<file path="src/rtl/decode_pkg.sv">
// Shared definitions for the MIPS decode stage: opcodes, control field
// widths, control bit positions and the main control decode function.
package decode_pkg;

  localparam int WB_W = 2;
  localparam int M_W  = 3;
  localparam int EX_W = 4;

  localparam logic [5:0] OP_RTYPE = 6'h00;
  localparam logic [5:0] OP_LW    = 6'h23;
  localparam logic [5:0] OP_SW    = 6'h2B;
  localparam logic [5:0] OP_BEQ   = 6'h04;
  localparam logic [5:0] OP_ADDI  = 6'h08;

  // WB field bits
  localparam int WB_REGWRITE = 1;
  localparam int WB_MEMTOREG = 0;
  // M field bits
  localparam int M_BRANCH   = 2;
  localparam int M_MEMWRITE = 1;
  localparam int M_MEMREAD  = 0;
  // EX field bits
  localparam int EX_ALUOP_HI = 3;
  localparam int EX_ALUOP_LO = 2;
  localparam int EX_REGDST   = 1;
  localparam int EX_ALUSRC   = 0;

  typedef struct packed {
    logic [WB_W-1:0] wb;
    logic [M_W-1:0]  m;
    logic [EX_W-1:0] ex;
  } ctrl_t;

  // Main control: unknown opcodes decode to all-zero controls (a NOP).
  function automatic ctrl_t decode_ctrl(input logic [5:0] opcode);
    ctrl_t c;
    c = '0;
    case (opcode)
      OP_RTYPE: begin
        c.wb[WB_REGWRITE]               = 1'b1;
        c.ex[EX_ALUOP_HI:EX_ALUOP_LO]   = 2'b10;
        c.ex[EX_REGDST]                 = 1'b1;
      end
      OP_LW: begin
        c.wb[WB_REGWRITE] = 1'b1;
        c.wb[WB_MEMTOREG] = 1'b1;
        c.m[M_MEMREAD]    = 1'b1;
        c.ex[EX_ALUSRC]   = 1'b1;
      end
      OP_SW: begin
        c.m[M_MEMWRITE] = 1'b1;
        c.ex[EX_ALUSRC] = 1'b1;
      end
      OP_BEQ: begin
        c.m[M_BRANCH]                 = 1'b1;
        c.ex[EX_ALUOP_HI:EX_ALUOP_LO] = 2'b01;
      end
      OP_ADDI: begin
        c.wb[WB_REGWRITE] = 1'b1;
        c.ex[EX_ALUSRC]   = 1'b1;
      end
      default: c = '0;
    endcase
    return c;
  endfunction

endpackage

</file>
<file path="src/rtl/decode_regfile.sv">
// Register file for the decode stage: two combinational read ports, one
// write port, $0 hardwired to zero, write-through bypass so a register
// written this cycle is read with its new value. Synchronous active-low reset.
module decode_regfile #(
  parameter int NUM_REGS = 32
) (
  input  logic        clk,
  input  logic        rst_n,
  input  logic [4:0]  i_raddr1,
  input  logic [4:0]  i_raddr2,
  output logic [31:0] o_rdata1,
  output logic [31:0] o_rdata2,
  input  logic        i_we,
  input  logic [4:0]  i_waddr,
  input  logic [31:0] i_wdata
);

  localparam int AW = (NUM_REGS > 1) ? $clog2(NUM_REGS) : 1;

  logic [31:0] r_regs [NUM_REGS];
  logic        w_wr_en;
  logic        w_hit1;
  logic        w_hit2;

  assign w_wr_en = i_we && (i_waddr != 5'd0);
  assign w_hit1  = w_wr_en && (i_waddr == i_raddr1);
  assign w_hit2  = w_wr_en && (i_waddr == i_raddr2);

  // Storage: cleared on reset, written on enable except for $0
  always_ff @(posedge clk) begin
    if (!rst_n) begin
      for (int i = 0; i < NUM_REGS; i++) r_regs[i] <= '0;
    end else if (w_wr_en) begin
      r_regs[i_waddr[AW-1:0]] <= i_wdata;
    end
  end

  assign o_rdata1 = (i_raddr1 == 5'd0) ? 32'd0 :
                    w_hit1             ? i_wdata : r_regs[i_raddr1[AW-1:0]];
  assign o_rdata2 = (i_raddr2 == 5'd0) ? 32'd0 :
                    w_hit2             ? i_wdata : r_regs[i_raddr2[AW-1:0]];

endmodule

</file>
<file path="src/rtl/decode_stage.sv">
// MIPS ID stage: register file, main control decode, load-use hazard
// detection and the registered ID/EX bundle. A bubble is all-zero WB/M/EX.
// Optional macro DECODE_PERF_EN adds saturating stall / issue counters.
module decode_stage
  import decode_pkg::*;
#(
  parameter int NUM_REGS = 32,
  parameter int PC_W     = 32
) (
  input  logic             clk,
  input  logic             rst_n,
  input  logic [63:0]      in_IF_ID,
  input  logic             in_wb_reg_write,
  input  logic [4:0]       in_wb_write_reg,
  input  logic [31:0]      in_wb_write_data,
  input  logic             in_ex_mem_read,
  input  logic [4:0]       in_ex_rt,
  input  logic             in_flush,
  output logic             out_stall,
  output logic [WB_W-1:0]  out_WB,
  output logic [M_W-1:0]   out_M,
  output logic [EX_W-1:0]  out_EX,
  output logic [PC_W-1:0]  out_incremented_PC,
  output logic [31:0]      out_regData1,
  output logic [31:0]      out_regData2,
  output logic [31:0]      out_sign_extended_offset,
  output logic [4:0]       out_rt,
  output logic [4:0]       out_rd
`ifdef DECODE_PERF_EN
  ,
  output logic [15:0]      out_stall_count,
  output logic [15:0]      out_instr_count
`endif
);

  logic [31:0] w_instr;
  logic [4:0]  w_rs;
  logic [4:0]  w_rt;
  logic [4:0]  w_rd;
  logic [31:0] w_sext;
  logic [31:0] w_rdata1;
  logic [31:0] w_rdata2;
  logic        w_stall;
  logic        w_bubble;
  ctrl_t       w_ctrl;

  assign w_instr = in_IF_ID[31:0];
  assign w_rs    = w_instr[25:21];
  assign w_rt    = w_instr[20:16];
  assign w_rd    = w_instr[15:11];
  assign w_sext  = {{16{w_instr[15]}}, w_instr[15:0]};
  assign w_ctrl  = decode_ctrl(w_instr[31:26]);

  // Load-use: gated by rst_n so the stall is never raised during reset
  assign w_stall  = rst_n & in_ex_mem_read & (in_ex_rt != 5'd0) &
                    ((in_ex_rt == w_rs) | (in_ex_rt == w_rt));
  assign w_bubble = in_flush | w_stall;
  assign out_stall = w_stall;

  decode_regfile #(.NUM_REGS(NUM_REGS)) u_regfile (
    .clk      (clk),
    .rst_n    (rst_n),
    .i_raddr1 (w_rs),
    .i_raddr2 (w_rt),
    .o_rdata1 (w_rdata1),
    .o_rdata2 (w_rdata2),
    .i_we     (in_wb_reg_write),
    .i_waddr  (in_wb_write_reg),
    .i_wdata  (in_wb_write_data)
  );

  // ID/EX pipeline register; flush or stall zero only the control fields
  always_ff @(posedge clk) begin
    if (!rst_n) begin
      out_WB                   <= '0;
      out_M                    <= '0;
      out_EX                   <= '0;
      out_incremented_PC       <= '0;
      out_regData1             <= '0;
      out_regData2             <= '0;
      out_sign_extended_offset <= '0;
      out_rt                   <= '0;
      out_rd                   <= '0;
    end else begin
      out_WB                   <= w_bubble ? '0 : w_ctrl.wb;
      out_M                    <= w_bubble ? '0 : w_ctrl.m;
      out_EX                   <= w_bubble ? '0 : w_ctrl.ex;
      out_incremented_PC       <= in_IF_ID[32 +: PC_W];
      out_regData1             <= w_rdata1;
      out_regData2             <= w_rdata2;
      out_sign_extended_offset <= w_sext;
      out_rt                   <= w_rt;
      out_rd                   <= w_rd;
    end
  end

`ifdef DECODE_PERF_EN
  logic [15:0] r_stall_count;
  logic [15:0] r_instr_count;

  // Saturating counters of stall cycles and non-bubble issues
  always_ff @(posedge clk) begin
    if (!rst_n) begin
      r_stall_count <= '0;
      r_instr_count <= '0;
    end else begin
      if (w_stall && (r_stall_count != 16'hFFFF))
        r_stall_count <= r_stall_count + 16'd1;
      if (!w_bubble && (r_instr_count != 16'hFFFF))
        r_instr_count <= r_instr_count + 16'd1;
    end
  end

  assign out_stall_count = r_stall_count;
  assign out_instr_count = r_instr_count;
`else
  // Performance counters are not built in this configuration.
`endif

endmodule

</file>
<file path="config.mk">
export PLATFORM = asap7
export DESIGN_NAME = decode_stage
export DESIGN_NICKNAME = d
export VERILOG_FILES = /design/src/rtl/decode_pkg.sv /design/src/rtl/decode_regfile.sv /design/src/rtl/decode_stage.sv
export SDC_FILE = /design/constraint.sdc
export NUM_CORES = 2
export LEC_CHECK = 0
export BUFFER_PORTS_ARGS = -buffer_cell BUFx2_ASAP7_75t_R
export CORE_ASPECT_RATIO = 2
export CORE_MARGIN = 3
export CORE_UTILIZATION = 39
export CORNER = TC
export DETAILED_ROUTE_END_ITERATION = 10
export PLACE_DENSITY = 0.65
export SLEW_MARGIN = 20
export SYNTH_ARGS = -nofsm -noshare
export SYNTH_HDL_FRONTEND = slang
export SYNTH_SLANG_ARGS = --single-unit
</file>
<file path="constraint.sdc">
# times in ps, capacitances in fF
create_clock -name clk -period 350 [get_ports clk]
set_input_delay 17.5 -clock clk [delete_from_list [all_inputs] [get_ports clk]]
set_output_delay 17.5 -clock clk [all_outputs]
set_load 2 [all_outputs]
</file>
==> metrics.cfg <==
[status]
outcome = finished clean

[die]
core_area_um2 = 2310
die_area_um2 = 2980
placementRows = 251
initial_utilization_pct = 39.3
fp.dieW_um = 40.1
die_h_um = 74.3
pin_count = 259

[global_routing]
gr-total-overflow = 0
first_global_vias = 67800
grt_max_degree = 108
track_usage_pct = 13.1
wire_length_of_the_first_global_routing_pass_um = 47000

[detailed_routing]
ant_nets = 0
firstDrtPassIters = 7
first_iter_violations = 2506
drt-m2-wl_um = 9910
m3WireLength_um = 18100
routed_wirelength_um = 34600
post_drt_via_cell_ratio = 8.99
drc_viols = 0
routedWlPerCell_um = 3.88
via_count = 80100
routed-wl-m4_um = 4870

[clock_network]
post-cts-setup-buffer-count = 0
worst_skew_pair.late_latency_ps = 101
clkSinkCount = 1117
tritoncts.num_buffers = 52
clockRootBuffer = BUFx16f_ASAP7_75t_R
clk_pin_slew_ps = 26
cts-htree-levels = 2
cts_tree = built
largest_buffer_count_on_any_clock_path = 3

[cells_and_area]
post-route-cell-area_um2 = 981
filler_cell_count = 11200
layout.cells.non_filler = 8910
final_layout_size_suffix_gt1_share_pct = 27.5
final_net_count = 8355
area_growth_syn_to_layout_pct = 8.01
diode_insertion_count_for_antenna_repair = 0

[placement]
dp_slack_ps = -2.42
numPortBuffers = 258
place_inst = 8465
dpl_cell_area_um2 = 926
place_congestion = 0.654
dp.final_hpwl_um = 23600

[yosys]
synth.yosys.warnings = 1
number_of_distinct_standard_cells_referenced_by_the_synthesized_netlist = 33
synth_seq_area_share_pct = 35.9
synth.most_common_cell = AO21x1_ASAP7_75t_R
synthTopCellsByCount = AO21x1_ASAP7_75t_R, INVx1_ASAP7_75t_R, DFFHQNx1_ASAP7_75t_R, AND3x1_ASAP7_75t_R, BUFx2_ASAP7_75t_R
post_synth_instance_area_um2 = 908
most_area_consuming_cells_after_synthesis = DFFHQNx1_ASAP7_75t_R, AO21x1_ASAP7_75t_R, AND3x1_ASAP7_75t_R, OA211x2_ASAP7_75t_R, NAND2x1_ASAP7_75t_R
synthArstFlopShare_pct = 0
netlist.top_cell.by_area = DFFHQNx1_ASAP7_75t_R
mapped_cells = 8051
netlist.area_leader.share_pct = 35.9
synthesis.nets = 8162
ys_dominant_reg_cell = DFFHQNx1_ASAP7_75t_R
synth-seq-cells = 1117
synthesis.area_per_instance_um2 = 0.113

[sta]
setup_slack_ps = 60.5
rsz0062_at_grt = no
final_slew_viol_count = 0
final_clock_period_utilization_by_the_worst_path_pct = 82.7
finalCriticalPeriod_ps = 290
max_clock_freq_mhz = 3450
worst_clock_skew_ps = 14.1
max_slew_headroom_at_the_worst_pin_pct = 10.8
final.hold.worst_slack_ps = 11.4
setup_viol = 0
report.final.hold_viol_count = 0
worst_slew_pin_slew_ps = 286

[pwr]
total_power_mw = 8.27
comb_power_share_pct = 14.9
netSwitchingFraction_pct = 26.2
clock_power_share_pct = 38.1
power.sequential.fraction_pct = 46.9
total_leakage_power_nw = 969
vdd_ir_drop_max_mv = 5.30
power_per_cell_area_nw_per_um2 = 8430
p_switching_mw = 2.16
internal_mw = 6.10

[setup_path]
critPathCaptureType = flip-flop
arrival_ps = 376
type_of_origin_of_the_critical_path = input port
worst-endpoint-required_ps = 436
crit_type = in2reg
worst-path-max-fanout = 19
rr_worst_depth = 6

[hold_path]
hp-class = in2reg
holdPathStages = 3

[job]
cap_violations = 0

==> flip-flops by register name, summed over array words and instances, names as in the netlist <==
register                  cells
out_regData1                 32
out_regData2                 32
u_regfile.r_regs            992
out_sign_extended_offset     16
out_rt                        5
out_incremented_PC           32
out_M                         2
out_WB                        2
out_EX                        4
==> per-layer routing <==
metal	up-vias	part of all wire, %	global-route usage, %
M3	7655	52	30.0
M1	27600	-	-
M7	-	0.023	0
M6	4	0.066	0.0369
M5	21	4.8	4.01
M2	43900	29	25.0
M4	900	14	4.13
==> kinds of logic (layout without fill, tap and decap cells) <==
family / Yosys count / in the layout / share of synthesized area (%)
flip-flops: 1117 / 1117 / 35.9
XOR/XNOR: 20 / 20 / 0.353
AND/OR/NAND/NOR: 2450 / 2450 / 23.9
buffers and inverters: 1954 / 2185 / 12.1
AO/OA/AOI/OAI: 2510 / 2510 / 27.8
==> worst paths after layout <==
path,startpoint,end,slack (ps)
hold / removal,in_wb_write_data[22],u_regfile.r_regs[17][22],11
setup / recovery,in_IF_ID[20],out_regData2[18],60
setup reg to reg,u_regfile.r_regs[15][1],out_regData2[1],78
hold reg to reg,u_regfile.r_regs[28][1],u_regfile.r_regs[28][1],79
==> timing repair <==
action                                 CTS  global route
hold buffers                           353             0
endpoints found under the hold margin  842             0
gates resized for setup                  0             0
==> area by class of cell <==
cell class                      instances  area [µm²]  share of cell area (%)
Multi-Input combinational cell       4980         473                    48.2
Inverter                             1134        49.7                    5.07
Tap cell                              628        18.3                    1.87
Timing Repair Buffer                  959        85.7                    8.73
Sequential cell                      1117         326                    33.2
Clock inverter                         12        1.59                   0.162
Clock buffer                           80        27.4                    2.80
==> stage by stage <==
step	setup TNS (ps)	util, %
CTS	0	42.5
global placement	-5.21	40.1
finish	0	42.5
global route	0	42.5
floorplan	0	-
detailed placement	-2.42	40.1
==> placed cells by master, fill, tap and decap left out, drive strengths merged, types with 2 or more instances in the layout <==
cell type  instances
AO21            1417
INV             1144
DFFHQN          1117
AND3            1048
BUF             1039
NAND2            785
OA211            743
AND2             201
OA21             198
NOR2             135
OR3              130
OR4               91
AOI22             35
AO221             32
AO32              32
AND5              31
AO22              23
XNOR2             20
OR2               18
OAI21             14
OA31               8
AND4               8
OA222              4
AOI221             3
OR5                2
CKINVDC            2
==> power by group through the flow <==
stage / clock network (mW) / registers, mW / logic [mW]
floorplan: 0 / 4.01 / 0.851
global placement: 0 / 4.03 / 1.13
detailed placement: 0 / 4.03 / 1.13
CTS: 3.14 / 3.89 / 1.21
global route: 3.23 / 3.88 / 1.26
finish: 3.15 / 3.88 / 1.24
==> critical path, stage by stage <==
cell and delay, ps:
BUFx2_ASAP7_75t_R 15, BUFx2_ASAP7_75t_R 31, BUFx3_ASAP7_75t_R 37, AND2x2_ASAP7_75t_R 51
BUFx6f_ASAP7_75t_R 37, OA211x2_ASAP7_75t_R 64, OR4x1_ASAP7_75t_R 44, OA21x2_ASAP7_75t_R 27
Power figures use the tool's default switching activity.
